==> config.mk <==
export PLATFORM = asap7
export DESIGN_NAME = div_sequencer
export DESIGN_NICKNAME = d
export VERILOG_FILES = /design/src/rtl/div_sequencer.sv
export SDC_FILE = /design/constraint.sdc
export NUM_CORES = 1
export LEC_CHECK = 0
export BUFFER_PORTS_ARGS = -buffer_cell BUFx2_ASAP7_75t_R
export CAP_MARGIN = 10
export CORE_UTILIZATION = 40
export CORNER = TC
export CTS_CLUSTER_SIZE = 28
export DETAILED_ROUTE_END_ITERATION = 10
export SYNTH_ARGS = -nofsm -noshare
export SYNTH_HDL_FRONTEND = slang
export SYNTH_SLANG_ARGS = --single-unit
==> constraint.sdc <==
# times in ps, capacitances in fF
create_clock -name CLK -period 410 [get_ports CLK]
set_input_delay 41 -clock CLK [delete_from_list [all_inputs] [get_ports CLK]]
set_output_delay 41 -clock CLK [all_outputs]
set_load 1 [all_outputs]
==> src/rtl/div_sequencer.sv <==
// Iterative RV32IM divide unit (DIV/DIVU/REM/REMU) for the execute stage.
// 32-step restoring division on operand magnitudes, with sign fix-up and special-case bypass.
module div_sequencer #(
    parameter int unsigned XLEN  = 32,
    parameter int unsigned CNT_W = 5
) (
    input  logic            CLK,
    input  logic            RESETN,
    input  logic            START,
    input  logic [1:0]      FUNCT3,
    input  logic [XLEN-1:0] OPERAND_A,
    input  logic [XLEN-1:0] OPERAND_B,
    input  logic            FLUSH,
    output logic            BUSY,
    output logic            STALL,
    output logic            VALID,
    output logic [XLEN-1:0] RESULT
);

    localparam logic [XLEN-1:0] MinNeg = {1'b1, {(XLEN-1){1'b0}}};

    typedef enum logic [1:0] {StIdle, StCalc, StFix, StDone} state_e;

    state_e           state;
    logic [CNT_W-1:0] count;
    logic [XLEN-1:0]  rem;
    logic [XLEN-1:0]  quot;
    logic [XLEN-1:0]  divisor;
    logic             is_rem;
    logic             quot_neg;
    logic             rem_neg;

    logic            is_signed;
    logic            overflow;
    logic [XLEN-1:0] a_mag;
    logic [XLEN-1:0] b_mag;
    logic [XLEN-1:0] rem_shift;
    logic [XLEN+1:0] trial;
    logic [XLEN-1:0] quot_fix;
    logic [XLEN-1:0] rem_fix;

    assign is_signed = ~FUNCT3[0];
    assign overflow  = is_signed && (OPERAND_A == MinNeg) && (OPERAND_B == '1);
    assign a_mag     = (is_signed && OPERAND_A[XLEN-1]) ? -OPERAND_A : OPERAND_A;
    assign b_mag     = (is_signed && OPERAND_B[XLEN-1]) ? -OPERAND_B : OPERAND_B;

    // Shifted partial remainder can need XLEN+1 bits; the extra top bit gives the borrow.
    assign rem_shift = {rem[XLEN-2:0], quot[XLEN-1]};
    assign trial     = {1'b0, rem, quot[XLEN-1]} - {2'b00, divisor};

    assign quot_fix = quot_neg ? -quot : quot;
    assign rem_fix  = rem_neg ? -rem : rem;

    assign BUSY  = (state != StIdle);
    assign VALID = (state == StDone);
    // Gated by reset so a pipeline still holding START sees no stall during reset.
    assign STALL = RESETN & (((state == StIdle) & START & ~FLUSH) |
                             (state == StCalc) | (state == StFix));

    always_ff @(posedge CLK or negedge RESETN) begin
        if (!RESETN) begin
            state    <= StIdle;
            count    <= '0;
            rem      <= '0;
            quot     <= '0;
            divisor  <= '0;
            is_rem   <= 1'b0;
            quot_neg <= 1'b0;
            rem_neg  <= 1'b0;
            RESULT   <= '0;
        end else begin
            case (state)
                StIdle: begin
                    if (START && !FLUSH) begin
                        if (OPERAND_B == '0) begin
                            RESULT <= FUNCT3[1] ? OPERAND_A : '1;
                            state  <= StDone;
                        end else if (overflow) begin
                            RESULT <= FUNCT3[1] ? '0 : MinNeg;
                            state  <= StDone;
                        end else begin
                            rem      <= '0;
                            quot     <= a_mag;
                            divisor  <= b_mag;
                            is_rem   <= FUNCT3[1];
                            quot_neg <= is_signed & (OPERAND_A[XLEN-1] ^ OPERAND_B[XLEN-1]);
                            rem_neg  <= is_signed & OPERAND_A[XLEN-1];
                            count    <= '0;
                            state    <= StCalc;
                        end
                    end
                end
                StCalc: begin
                    if (FLUSH) begin
                        count <= '0;
                        state <= StIdle;
                    end else begin
                        if (!trial[XLEN+1]) begin
                            rem  <= trial[XLEN-1:0];
                            quot <= {quot[XLEN-2:0], 1'b1};
                        end else begin
                            rem  <= rem_shift;
                            quot <= {quot[XLEN-2:0], 1'b0};
                        end
                        count <= count + 1'b1;
                        if (count == CNT_W'(XLEN - 1)) begin
                            state <= StFix;
                        end
                    end
                end
                StFix: begin
                    if (FLUSH) begin
                        count <= '0;
                        state <= StIdle;
                    end else begin
                        RESULT <= is_rem ? rem_fix : quot_fix;
                        state  <= StDone;
                    end
                end
                StDone: begin
                    state <= StIdle;
                end
                default: begin
                    state <= StIdle;
                end
            endcase
        end
    end

endmodule
# Word-level counts from Yosys, hierarchy flattened

Index checks and enable logic that the tools add are counted.

Mux-type cells: 37
Equality and inequality tests: 14
$add $sub $neg: 6
Reductions and logical operators: 17
Bitwise gates (word level): 12

Operators with widths:

| kind                                                                     | count |
|---|---|
| 32-bit 2-to-1 mux                                                        | 20 |
| 32-bit one-hot mux with 2 select lines                                   | 3 |
| 32-bit negator                                                           | 4 |
| 32-bit equality test (second input constant)                             | 2 |
| 33-bit by 32-bit subtractor with 34-bit output                           | 1 |
| 32-bit zero test                                                         | 1 |
| 5-bit 2-to-1 mux                                                         | 5 |
| 5-bit one-hot mux with 3 select lines                                    | 1 |
| 2-bit 2-to-1 mux                                                         | 6 |
| 2-bit inequality test (second input constant)                            | 5 |
| 5-bit AND reduction                                                      | 2 |
| 2-bit one-hot mux with 4 select lines                                    | 1 |
| 4-bit AND reduction                                                      | 2 |
| 3-bit by 2-bit inequality test with 1-bit output (second input constant) | 2 |
| 2-bit nonzero test                                                       | 3 |
| 5-bit by 1-bit adder with 5-bit output (second input constant)           | 1 |
| 1-bit AND                                                                | 5 |
| 5-bit equality test (second input constant)                              | 1 |
| 1-bit logical AND                                                        | 5 |
| 2-bit equality test (second input constant)                              | 2 |
| 1-bit NOT                                                                | 4 |
| 3-bit nonzero test                                                       | 1 |
| 2-bit by 1-bit equality test with 1-bit output (second input constant)   | 1 |
| 2-bit zero test                                                          | 1 |
| 6 further kinds                                                          | 7 |

Flip-flop bits (word level): 138
Input bits: 70
Logic and storage cells: 95

# Logic depth before layout (Yosys ltp)

Gate-level depths: netlist of the first run.

Word-level depth: 7
Gate-level depth with buffers: 12
Depth with buffers taken out: 12

# Worst setup path before layout of the first run

OpenSTA, ideal clock, no wires.

Path type: register to register
From: register rem[1]
To: register RESULT[30]
Stages on the path, launching flop included: 11
Setup time: 25.8 ps
Required time: 384.2 ps
Arrival time: 405.8 ps
Period minus slack after synthesis: 431.7 ps
Path buffers: 1
Slack: -21.7 ps
Cells stage by stage: DFFASRHQNx1 > BUFx2 > AND5x1 > AND4x1 > AND3x1 > AND4x1 > AND5x1 > AO21x1 > XNOR2x2 > OA211x2 > AOI21x1

Cells in the longest elaborated chain, start to end: 5

RTL lines:

| item                                   | line | source |
|---|---|---|
| from (decl)                            | 26   | `logic [XLEN-1:0] rem;` |
| from (signal assigned)                 | 99   | `rem <= trial[XLEN-1:0];` |
| from (signal assigned)                 | 102  | `rem <= rem_shift;` |
| 32-bit negator                         | 52   | `assign rem_fix = rem_neg ? -rem : rem;` |
| 32-bit 2-to-1 mux                      | 52   |  |
| 32-bit 2-to-1 mux                      | 116  | `RESULT <= is_rem ? rem_fix : quot_fix;` |
| 32-bit 2-to-1 mux                      | 112  | `if (FLUSH) begin` |
| 32-bit one-hot mux with 2 select lines | 72   | `case (state)` |
| to (signal assigned)                   | 76   | `RESULT <= FUNCT3[1] ? OPERAND_A : '1;` |
| to (signal assigned)                   | 79   | `RESULT <= FUNCT3[1] ? '0 : MinNeg;` |
| to (signal assigned)                   | 116  |  |
| to (decl)                              | 17   | `output logic [XLEN-1:0] RESULT` |

No other way between the ends. The select of a mux whose other input is x is not followed.
A chain may end at the register's enable or synchronous reset.

# Final worst setup path of the first run

From: register rem[11]
To: register rem[4]

Cells in the longest elaborated chain, start to end: 4

RTL lines:

| item                                           | line | source |
|---|---|---|
| 33-bit by 32-bit subtractor with 34-bit output | 49   | `assign trial = {1'b0, rem, quot[XLEN-1]} - {2'b00, divisor};` |
| 32-bit 2-to-1 mux                              | 98   | `if (!trial[XLEN+1]) begin` |
| 32-bit 2-to-1 mux                              | 94   | `if (FLUSH) begin` |
| 32-bit one-hot mux with 2 select lines         | 72   |  |

No other way between the ends. The select of a mux whose other input is x is not followed.

==> results of run 1 <==
## repair_timing
action	4_1_cts	5_1_grt
setup endpoints to repair	9	21
gates cloned	0	4
pin swaps	0	27
endpoints found under the hold margin	16	0
hold buffers	4	0
gates resized for setup	1	24
setup buffers	5	21
## layer usage
layer / GRT usage (%) / share of wire (%) / vias up / routed length, um
M7: 0 / 0 / - / 0
M1: - / - / 6079 / -
M4: 2.33 / 9.5 / 59 / 489
M6: 0 / 0 / 0 / 0
M2: 25.9 / 40 / 9045 / 2060
M3: 21.1 / 49 / 963 / 2540
M5: 1.72 / 1.2 / 0 / 62
## critical path, delay by kind of cell (launching register included)
family,cells,cell delay [ps]
buffers and inverters,3,77
AO/OA/AOI/OAI,6,144
flip-flops,1,64
XOR/XNOR,1,31
AND/OR/NAND/NOR,2,61
## power by group through the flow
stage | combinational (mW) | clock, mW | sequential [mW]
after CTS | 2.34 | 0.543 | 0.808
after global routing | 2.56 | 0.557 | 0.823
after detailed placement | 2.32 | 0 | 0.817
final | 2.47 | 0.539 | 0.809
after global placement | 2.30 | 0 | 0.815
after floorplan | 1.79 | 0 | 0.815
## cell usage after synthesis (all sizes together) (13+ instances only)
master and count:
NAND2 107, INV 122, XNOR2 117, AND5 26, OR2 30, OAI21 29, AO221 32, OA21 113
AOI21 89, AO21 139, NOR2 14, BUF 95, XOR2 37, OR4 20, AND2 78, DFFASRHQN 138
AND3 88, AO22 13, OA211 73, AND4 20, OR3 62
## through the flow
step	power (mW)	worst slack (ps)	hold WS, ps
floorplan	2.61	-8.77	19.8
global placement	3.12	-33.4	51.3
detailed placement	3.14	-39.1	50.6
CTS	3.69	0.979	1.03
global route	3.94	-4.23	1.98
finish	3.81	5.97	3.35
## cell families after synthesis
group	after synthesis
fa+ha+maj	8
compound gates	532
flops	138
other cells	1
buf+inv	217
xor+xnor	154
simple gates	459
## flip-flops by register name (all words and copies together) (netlist names), 2 cells and up
name and cells:
RESULT 32, count 5, divisor 32, quot 32, rem 32, state 2
## final cells by class
cell class              instances  area, um^2
fillers                      2502         244
multi-input cells            1153         129
flip-flops and latches        138        52.3
repair buffers                347        31.0
clock buffers                  24        6.62
tie cells                     138        6.04
inverters                     122        5.39
well taps                     162        4.72
clock inverters                 8       0.656
## how the worst max path moves through the flow
| stage | cells past startpoint | end | slack [ps] |
|---|---|---|---|
| 6_report | 12 | rem[4]$_DFFE_PN0P_ | 6 |
| 3_3_place_gp | 10 | RESULT[3]$_DFFE_PN0P_ | -33 |
| 5_1_grt | 12 | rem[4]$_DFFE_PN0P_ | -4 |
| 4_1_cts | 11 | rem[2]$_DFFE_PN0P_ | 1 |
| 3_5_place_dp | 10 | RESULT[3]$_DFFE_PN0P_ | -39 |
| 2_1_floorplan | 10 | quot[21]$_DFFE_PN0P_ | -9 |
## placed cells by master (no fill, tap or decap), drive strengths merged, types with 20 or more instances in the layout
cell type  netlist  layout
BUF             95     371
AO21           139     139
DFFASRHQN      138     138
TIEHI            1     138
INV            122     130
XNOR2          117     117
OA21           113     113
NAND2          107     107
AOI21           89      89
AND3            88      88
AND2            78      78
OA211           73      73
OR3             62      62
XOR2            37      37
AO221           32      32
OR2             30      30
OAI21           29      29
AND5            26      26
OR4             20      20
AND4            20      20
==> metrics.csv, run 1 <==
stage,metric,value,unit
run_status,outcome,completed,
critical_path,reg2regPathDepth,12,
sta,maxSlewHeadroom,48.1,%
final_layout,fin_cells,2092,
final_layout,fin_nets,1988,
job,cap_violations,0,
logic_synthesis,synth_comb_area_leader,compound AO/OA/AOI/OAI gates,
pwr,p_int,2.31,mW
worst_hold_path,holdPathStages,4,
routing,drtIter0Drc,288,
logic_synthesis,synth_compound_area_share,31.1,%
sta,worst_pin_slew,166,ps
final_layout,drive_gt1_share,45.1,%
pwr,p_leak,200,nW
pwr,p_comb_share,64.7,%
logic_synthesis,yosysTopAreaCellShare,27.1,%
logic_synthesis,seq_area_frac_synth,27.1,%
critical_path,reg2reg_to,rem[4]$_DFFE_PN0P_,
sta,finalHoldViolCount,0,
logic_synthesis,yosys-top-cells-area,"DFFASRHQNx1 (27%), XNOR2x2 (9.7%), AO21x1 (6.3%)",
cts,numCtsBuffers,17,
floorplan,core_area,479,um^2
logic_synthesis,synthAdderAreaFrac,0.582,%
cts,clockRootBuffer,BUFx8,
sta,clock_skew,6.55,ps
cts,clk_latency,81,ps
logic_synthesis,ys.flop_type,DFFASRHQNx1,
routing,dr_total_vias,16100,
routing,wl,5.15,mm
logic_synthesis,yosys.cell_types.count,41,
placement,dp_hpwl,3.99,mm
critical_path,critical_path.slowest_cell,DFFASRHQNx1,
cts,clkSlewWorstSetupHoldPaths,14,ps
logic_synthesis,synth-warning-count,1,
logic_synthesis,async_reset_ff_share,100,%
grt,grt_pass1_wl,7.71,mm
cts,cts_tree,done,
critical_path,end_kind,flip-flop,
pwr,power_density,16200,mW/mm^2
placement,dp_cells,2026,
worst_hold_path,hold_start,START,
sta,setup_viol,0,
worst_hold_path,worst_hold_path_type,input pin to flip-flop,
logic_synthesis,synth_area,193,um^2
critical_path,r2r_slack,6,ps
final_layout,final_area,236,um^2
sta,max_clock_freq,2480,MHz
floorplan,die_h,24.0,um
critical_path,critPathMaxStageDelay,64,ps
placement,dpl_cell_area,224,um^2
logic_synthesis,netlist_instances,1509,
logic_synthesis,synth_xor_area_share,12.8,%
routing,drtAntennaViolNets,0,
routing,drc,0,
critical_path,start_kind,flip-flop,
final_layout,finish.utilization,49.2,%
critical_path,cp-startpoint,rem[11]$_DFFE_PN0P_,
sta,min_period,404,ps
pwr,switchingPower,1.51,mW
pwr,clkPwrFrac,14.1,%
placement,portBuffers,104,
critical_path,cp_common_cell,OA21x2,
sta,tns,0,ps
routing,dr.pass1.iters,4,
routing,detail_route.vias_per_cell,7.72,
critical_path,worstPathArrival,463,ps
logic_synthesis,synth_top_cell_by_area,DFFASRHQNx1,
pwr,power_frac_seq,21.2,%
sta,fin_crit_sh,98.5,%
critical_path,critPathKind,flip-flop to flip-flop,
final_layout,num_antenna_cells,0,
cts,cts.sinks,138,
floorplan,die_area,574,um^2
sta,rsz0062_at_grt,yes,
critical_path,rr_startpoint,rem[11]$_DFFE_PN0P_,
placement,gp_congestion,0.607,
final_layout,synthToLayoutAreaGrowth,22.2,%
critical_path,path_max_fanout,5,
grt,grt_pass1_vias,14300,
logic_synthesis,synth-simple-area-share,21.9,%
worst_hold_path,whs_endpoint,state[1]$_DFFE_PN0P_,
routing,wl_per_cell,2.46,um
critical_path,cp.required,469,ps
pwr,swShare,39.5,%
sta,maxSlewViolCount,0,
grt,grt.overflow.total,0,
logic_synthesis,avgSynthCellArea,0.128,um^2
floorplan,start_util,40.3,%
cts,htree_levels,4,
grt,track_usage,10.5,%
logic_synthesis,ys_ff_latch,138,
floorplan,die_x,24.0,um
grt,grt_max_degree,80,
critical_path,crit_chain,BUFx3 -> XNOR2x2 -> AND2x4 -> OA21x2 -> AOI211x1 -> OA21x2 -> OA31x2 -> OAI21x1 -> BUFx6f -> BUFx12f -> AND5x1 -> AO221x1,
floorplan,rows,81,
cts,clockBufferDepth,2,
pwr,vdd_drop_max,0.00671,V
floorplan,io_pins,105,
Note: power is estimated with default switching activity, not from simulation.
==> run 2: changes to the inputs <==
--- a/config.mk
+++ b/config.mk
@@ -12,4 +12,5 @@
 export CTS_CLUSTER_SIZE = 28
 export DETAILED_ROUTE_END_ITERATION = 10
+export PLACE_DENSITY = 0.66
 export SYNTH_ARGS = -nofsm -noshare
 export SYNTH_HDL_FRONTEND = slang
==> constraint.sdc (replaced) <==
# times in ps, capacitances in fF
create_clock -name CLK -period 410 [get_ports CLK]
set_input_delay 123 -clock CLK [delete_from_list [all_inputs] [get_ports CLK]]
set_output_delay 123 -clock CLK [all_outputs]
set_load 1 [all_outputs]
==> run 2 against run 1 <==
Net effect:
- the run now ends with setup timing unresolved
- combinational power shrank 3%
- critical path depth shrank 1
- count of clock-buffer cells in the layout grew 1
- die area is the same
- utilization grew 0.99 points
- maximum frequency shrank 6.6%
- clock skew grew 0.95 ps
- global-route usage shrank 0.16 points
- sequential cell count is the same
- setup slack lost 29 ps
- design area grew 2.0%
- routed wire length shrank 1.1%
- critical path type is now input pin to flip-flop
==> metrics.csv, run 2 (synthesis results as in run 1) <==
stage,metric,value,unit,change
final_layout,fin_cells,2123,,was 2092
final_layout,num_antenna_cells,0,,unchanged
critical_path,cp_top_family,simple AND/OR/NAND/NOR gates,,was compound AO/OA/AOI/OAI gates
floorplan,die_area,574,um^2,unchanged
sta,max_clock_freq,2310,MHz,was 2480 MHz
floorplan,die_x,24.0,um,unchanged
final_layout,drive_gt1_share,45.8,%,was 45.1%
cts,clkSlewWorstSetupHoldPaths,12,ps,was 14 ps
sta,min_period,433,ps,was 404 ps
cts,htree_levels,4,,unchanged
critical_path,critPathMaxStageDelay,61,ps,was 64 ps
sta,maxSlewViolCount,0,,unchanged
floorplan,io_pins,105,,unchanged
sta,fin_crit_sh,106,%,was 98.5%
placement,gp_congestion,0.609,,was 0.607
run_status,violations,setup timing,,
worst_hold_path,holdPathStages,1,,was 4
critical_path,path_max_fanout,6,,was 5
cts,clockBufferDepth,2,,unchanged
grt,grt_pass1_wl,7.65,mm,was 7.71 mm
critical_path,start_kind,input pin,,was flip-flop
sta,rsz0062_at_grt,yes,,unchanged
critical_path,rr_startpoint,rem[25]$_DFFE_PN0P_,,was rem[11]$_DFFE_PN0P_
cts,clk_latency,81,ps,about the same
routing,dr_total_vias,16400,,was 16100
sta,fin_ws,-22.8,ps,was 5.97 ps
routing,drtIter0Drc,367,,was 288
routing,detail_route.vias_per_cell,7.72,,about the same
final_layout,final_area,241,um^2,was 236 um^2
critical_path,crit_buf_inv,3,,unchanged
sta,worst_pin_slew,189,ps,was 166 ps
placement,dp_hpwl,3.93,mm,was 3.99 mm
routing,drtAntennaViolNets,0,,unchanged
floorplan,rows,81,,unchanged
pwr,power_density,15600,mW/mm^2,was 16200 mW/mm^2
cts,cts_tree,done,,unchanged
routing,dr.pass1.iters,4,,unchanged
floorplan,start_util,40.3,%,unchanged
sta,maxSlewHeadroom,40.8,%,was 48.1%
run_status,outcome,"finished, violations left",,was completed
pwr,vdd_drop_max,0.00647,V,was 0.00671 V
sta,clock_skew,7.50,ps,was 6.55 ps
final_layout,synthToLayoutAreaGrowth,24.6,%,was 22.2%
critical_path,worstPathArrival,486,ps,was 463 ps
cts,clockRootBuffer,BUFx8,,unchanged
routing,wl,5.09,mm,was 5.15 mm
final_layout,fill_cells,2474,,was 2502
grt,track_usage,10.3,%,was 10.5%
critical_path,reg2reg_to,rem[2]$_DFFE_PN0P_,,was rem[4]$_DFFE_PN0P_
critical_path,cp.required,464,ps,was 469 ps
critical_path,end_kind,flip-flop,,unchanged
sta,setup_viol,122,,was 0
grt,grt_pass1_vias,14400,,was 14300
critical_path,critical_path.slowest_cell,OR5x1,,was DFFASRHQNx1
worst_hold_path,whs_endpoint,RESULT[21]$_DFFE_PN0P_,,was state[1]$_DFFE_PN0P_
floorplan,core_area,479,um^2,unchanged
final_layout,layout_commonest_cell,BUFx3,,unchanged
placement,dpl_cell_area,227,um^2,was 224 um^2
critical_path,r2r_slack,-2,ps,was 6 ps
routing,drc,0,,unchanged
critical_path,critPathKind,input pin to flip-flop,,was flip-flop to flip-flop
critical_path,crit_chain,BUFx12f -> OR4x1 -> OR5x1 -> OR3x1 -> OR5x1 -> OAI21x1 -> OAI21x1 -> BUFx3 -> BUFx6f -> OA211x2 -> AOI21x1,,was BUFx3 -> XNOR2x2 -> AND2x4 -> OA21x2 -> AOI211x1 -> OA21x2 -> OA31x2 -> OAI21x1 -> BUFx6f -> BUFx12f -> AND5x1 -> AO221x1
worst_hold_path,worst_hold_path_type,flip-flop to flip-flop,,was input pin to flip-flop
critical_path,cp-startpoint,OPERAND_B[12],,was rem[11]$_DFFE_PN0P_
sta,finalHoldViolCount,0,,unchanged
placement,dp_cells,2061,,was 2026
cts,numCtsBuffers,17,,unchanged
routing,wl_per_cell,2.40,um,was 2.46 um
final_layout,layout_common_cells,"BUFx3 (232), DFFASRHQNx1 (138), TIEHIx1 (138), AO21x1 (138), INVx1 (121)",,"was BUFx3 (207), DFFASRHQNx1 (138), TIEHIx1 (138), AO21x1 (138), INVx1 (118)"
cts,cts.sinks,138,,unchanged
critical_path,reg2regPathDepth,10,,was 12
job,cap_violations,0,,unchanged
grt,grt_max_degree,54,,was 80
grt,grt.overflow.total,0,,unchanged
pwr,p_leak,208,nW,was 200 nW
worst_hold_path,hold_start,RESULT[21]$_DFFE_PN0P_,,was START
final_layout,fin_nets,2019,,was 1988
floorplan,die_h,24.0,um,unchanged
placement,portBuffers,104,,unchanged
sta,tns,-1696,ps,was 0 ps
run 2: final cells by class:
| type | instances | area [um^2] | area share, % |
|---|---|---|---|
| clock buffers | 25 | 6.72 | 2.79 |
| clock inverters | 7 | 0.612 | 0.255 |
| inverters | 122 | 5.35 | 2.22 |
| multi-input cells | 1153 | 129 | 53.7 |
| flip-flops and latches | 138 | 52.3 | 21.7 |
| well taps | 162 | 4.72 | 1.96 |
| tie cells | 138 | 6.04 | 2.51 |
| repair buffers | 378 | 35.5 | 14.8 |
run 2: worst max path at each step:
| stage | endpoint | slack (ps) | cells after the start |
|---|---|---|---|
| 4_1_cts | quot[4]$_DFFE_PN0P_ | -10 | 10 |
| 3_3_place_gp | quot[7]$_DFFE_PN0P_ | -95 | 9 |
| 3_5_place_dp | RESULT[0]$_DFFE_PN0P_ | -97 | 10 |
| 2_1_floorplan | quot[21]$_DFFE_PN0P_ | -91 | 10 |
| 5_1_grt | quot[31]$_DFFE_PN0P_ | -27 | 11 |
| 6_report | quot[31]$_DFFE_PN0P_ | -23 | 11 |
run 2: metal layers:
layer / wire length, um / global-route usage [%] / vias to the layer above
M1: - / - / 6141
M2: 1950 / 25.4 / 9109
M3: 2540 / 21.1 / 1060
M4: 532 / 2.13 / 70
M5: 70 / 1.49 / 2
M6: 0 / 0 / 0
M7: 0 / 0 / -
run 2: where the power goes:
| part | switching, mW | total [mW] | internal [mW] |
|---|---|---|---|
| Clock | 0.193 | 0.543 | 0.350 |
| Sequential | 0.181 | 0.806 | 0.625 |
| Combinational | 1.12 | 2.39 | 1.28 |
| Total | 1.49 | 3.74 | 2.25 |
run 2: per-stage QoR:
step	util, %	setup WS (ps)	hold WS [ps]	power (mW)
floorplan	-	-90.6	54.8	2.61
finish	50.2	-22.8	57.5	3.74
global placement	47.3	-94.7	58.0	3.09
CTS	49.3	-10.4	58.3	3.68
global route	50.2	-26.8	59.7	3.86
detailed placement	47.3	-97.4	58.6	3.12
run 2: repair_timing:
action | 4_1_cts | 5_1_grt
cloned | 2 | 10
setup endpoints to repair | 118 | 127
pin swaps | 13 | 26
hold buffers | 0 | 0
setup buffers | 6 | 12
resized for setup | 33 | 47
run 2: worst reg2reg max path: cells and delay by family, from the launching register on:
family	cells	stage delay, ps
simple gates	5	163
flops	1	70
xor+xnor	1	30
compound gates	2	55
buf+inv	2	73
==> run 3: changes to the inputs <==
ABC_AREA = 1   (was not set)
==> run 3 against run 2 <==
Net effect:
- the flow now finishes without violations
- hold slack worse by 1.1 ps
- sequential power is 14% lower
- routed wire length is 11% higher
- via count is 11% higher
- sequential cell count stayed put
- clock skew is 2.2 ps higher
- die area is 17% higher
- maximum frequency is 8.8% higher
- critical path depth is 5 lower
- sequential share of layout area is 2.1 points lower
- critical endpoint is now STALL
==> metrics.csv, run 3 <==
stage,metric,value,unit,change
run_status,outcome,completed,,"was finished, violations left"
logic_synthesis,avgSynthCellArea,0.116,um^2,was 0.128 um^2
placement,gp_congestion,0.594,,was 0.609
floorplan,io_pins,105,,unchanged
logic_synthesis,seq_area_frac_synth,22.8,%,was 27.1%
logic_synthesis,yosys-top-cells-count,"OAI21x1 (314), INVx1 (281), NOR2x1 (218)",,"was AO21x1 (139), DFFASRHQNx1 (138), INVx1 (122)"
routing,wl_per_cell,2.23,um,was 2.40 um
grt,use_m2,25.4,%,about the same
logic_synthesis,synth-warning-count,1,,unchanged
placement,portBuffers,104,,unchanged
grt,grt_busiest_layer,M2,,unchanged
floorplan,core_area,568,um^2,was 479 um^2
routing,drc,0,,unchanged
sta,tns,0,ps,was -1696 ps
sta,setup_viol,0,,was 122
pwr,power_density,11400,mW/mm^2,was 15600 mW/mm^2
sta,clock_skew,9.70,ps,was 7.50 ps
sta,max_clock_freq,2510,MHz,was 2310 MHz
routing,drtAntennaViolNets,0,,unchanged
critical_path,worstPathArrival,275,ps,was 486 ps
sta,maxSlewHeadroom,43.6,%,was 40.8%
sta,maxSlewViolCount,0,,unchanged
grt,grt_max_degree,73,,was 54
routing,dr_total_vias,18100,,was 16400
pwr,vdd_drop_max,0.00513,V,was 0.00647 V
routing,dr.pass1.iters,4,,unchanged
cts,htree_levels,4,,unchanged
logic_synthesis,async_reset_ff_share,100,%,unchanged
final_layout,layout_commonest_cell,OAI21x1,,was BUFx3
critical_path,reg2regPathDepth,11,,was 10
cts,clkSlewWorstSetupHoldPaths,13,ps,was 12 ps
cts,cts.sinks,138,,unchanged
cts,clockBufferDepth,2,,unchanged
critical_path,reg2reg_to,rem[18]$_DFFE_PN0P_,,was rem[2]$_DFFE_PN0P_
critical_path,critPathKind,flip-flop to output port,,was input pin to flip-flop
logic_synthesis,yosys-top-cells-area,"DFFASRHQNx1 (23%), OAI21x1 (16%), NOR2x1 (8.3%)",,"was DFFASRHQNx1 (27%), XNOR2x2 (9.7%), AO21x1 (6.3%)"
sta,finalHoldViolCount,0,,unchanged
critical_path,end_kind,output port,,was flip-flop
cts,ctsHoldBuffers,0,,unchanged
logic_synthesis,ys.flop_type,DFFASRHQNx1,,unchanged
logic_synthesis,ys_ff_latch,138,,unchanged
logic_synthesis,yosys.cell_types.count,37,,was 41
grt,use_m4,2.30,%,was 2.13%
routing,wl,5.64,mm,was 5.09 mm
cts,numCtsBuffers,17,,unchanged
sta,fin_crit_sh,97.0,%,was 106%
grt,grt.overflow.total,0,,unchanged
grt,track_usage,10.4,%,was 10.3%
cts,clockRootBuffer,BUFx8,,unchanged
cts,cts_tree,done,,unchanged
logic_synthesis,synth_area,230,um^2,was 193 um^2
critical_path,r2r_slack,17,ps,was -2 ps
final_layout,fin_nets,2409,,was 2019
worst_hold_path,worst_hold_path_type,flip-flop to flip-flop,,unchanged
final_layout,fin_cells,2527,,was 2123
critical_path,path_max_fanout,4,,was 6
sta,hold_slack,56.4,ps,was 57.5 ps
cts,cts-resized-gates,0,,was 33
job,cap_violations,0,,unchanged
pwr,p_leak,220,nW,was 208 nW
routing,drtIter0Drc,295,,was 367
grt,grt_pass1_wl,8.83,mm,was 7.65 mm
final_layout,synthToLayoutAreaGrowth,15.8,%,was 24.6%
cts,clk_latency,85,ps,was 81 ps
critical_path,start_kind,flip-flop,,was input pin
placement,dp_cells,2495,,was 2061
grt,use_m3,20.8,%,was 21.1%
logic_synthesis,yosysTopAreaCellShare,22.8,%,was 27.1%
final_layout,layout_common_cells,"OAI21x1 (314), INVx1 (278), NOR2x1 (218)",,"was BUFx3 (232), DFFASRHQNx1 (138), TIEHIx1 (138), AO21x1 (138), INVx1 (121)"
worst_hold_path,hold_start,count[2]$_DFFE_PN0P_,,was RESULT[21]$_DFFE_PN0P_
sta,worst_pin_slew,181,ps,was 189 ps
pwr,p_total,3.02,mW,was 3.74 mW
worst_hold_path,holdPathStages,1,,unchanged
logic_synthesis,synth_top_cell_by_area,DFFASRHQNx1,,unchanged
logic_synthesis,netlist_instances,1977,,was 1509
logic_synthesis,yosysMostFrequentCell,OAI21x1,,was AO21x1
critical_path,rr_startpoint,rem[0]$_DFFE_PN0P_,,was rem[25]$_DFFE_PN0P_
final_layout,drive_gt1_share,25.6,%,was 45.8%
final_layout,num_antenna_cells,0,,unchanged
floorplan,die_h,26.0,um,was 24.0 um
sta,rsz0062_at_grt,no,,was yes
floorplan,start_util,40.4,%,was 40.3%
floorplan,die_x,26.0,um,was 24.0 um
cts,cts_setup_buffers,0,,was 6
placement,dp_hpwl,4.63,mm,was 3.93 mm
routing,detail_route.vias_per_cell,7.18,,was 7.72
sta,min_period,398,ps,was 433 ps
final_layout,fill_cells,2985,,was 2474
worst_hold_path,whs_endpoint,count[2]$_DFFE_PN0P_,,was RESULT[21]$_DFFE_PN0P_
critical_path,cp.required,287,ps,was 464 ps
floorplan,rows,88,,was 81
floorplan,die_area,674,um^2,was 574 um^2
grt,grt_pass1_vias,16600,,was 14400
-- run 3: worst max path at each step --
stage / startpoint / end / cells past startpoint
final: state[0]$_DFFE_PN0P_ / STALL / 6
after global routing: state[0]$_DFFE_PN0P_ / STALL / 6
after CTS: state[0]$_DFFE_PN0P_ / STALL / 6
after detailed placement: OPERAND_B[19] / quot_neg$_DFFE_PN0P_ / 13
after global placement: OPERAND_B[19] / rem[30]$_DFFE_PN0P_ / 12
after floorplan: OPERAND_B[3] / quot[22]$_DFFE_PN0P_ / 11
-- run 3: stage by stage --
| step | utilization (%) | setup WS, ps | cell area, um^2 |
|---|---|---|---|
| floorplan | - | 0.206 | 237 |
| global placement | 45.5 | -34.0 | 259 |
| detailed placement | 45.5 | -42.8 | 259 |
| CTS | 46.8 | 1.73 | 266 |
| global route | 46.8 | 2.04 | 266 |
| finish | 46.8 | 12.3 | 266 |
-- run 3: power breakdown --
part / switching [mW] / total [mW] / internal (mW)
registers: 0.163 / 0.696 / 0.533
logic: 1.05 / 1.77 / 0.719
clock network: 0.195 / 0.551 / 0.356
total: 1.41 / 3.02 / 1.61
-- run 3: area by class of cell --
type | count | area [um^2] | share of cell area, %
inverter | 286 | 12.7 | 4.77
clock inverter | 7 | 0.598 | 0.225
tap | 176 | 5.13 | 1.93
timing repair buffer | 306 | 26.9 | 10.1
tie | 138 | 6.04 | 2.27
sequential | 138 | 52.3 | 19.7
multi-input combinational | 1451 | 156 | 58.5
clock buffer | 25 | 6.82 | 2.56
-- run 3: kinds of logic (layout without fill, tap and decap cells) --
kind of cell	count (synthesis)	in the layout	synth area share, %
adders and majority gates	2	2	0.146
buffers and inverters	387	624	9.59
and+or+nand+nor	663	663	27.2
AOI/OAI and AO/OA	681	681	33.0
DFF	138	138	22.8
other	1	138	0.0190
xor gates and xnor gates	105	105	7.33
-- run 3: worst max-delay path: stages, from the launching register on --
cell and delay (ps):
DFFASRHQNx1 60, AND2x2 34, INVx2 15, NOR2x1 17, INVx1 9, OA211x2 34
BUFx2 21
-- run 3: routing by layer --
metal	wire length (um)	part of all wire (%)	vias up
M3	2800	50	1004
M4	576	10	83
M5	85	1.5	0
M6	0	0	0
M1	-	-	7027
M7	0	0	-
M2	2180	39	10000
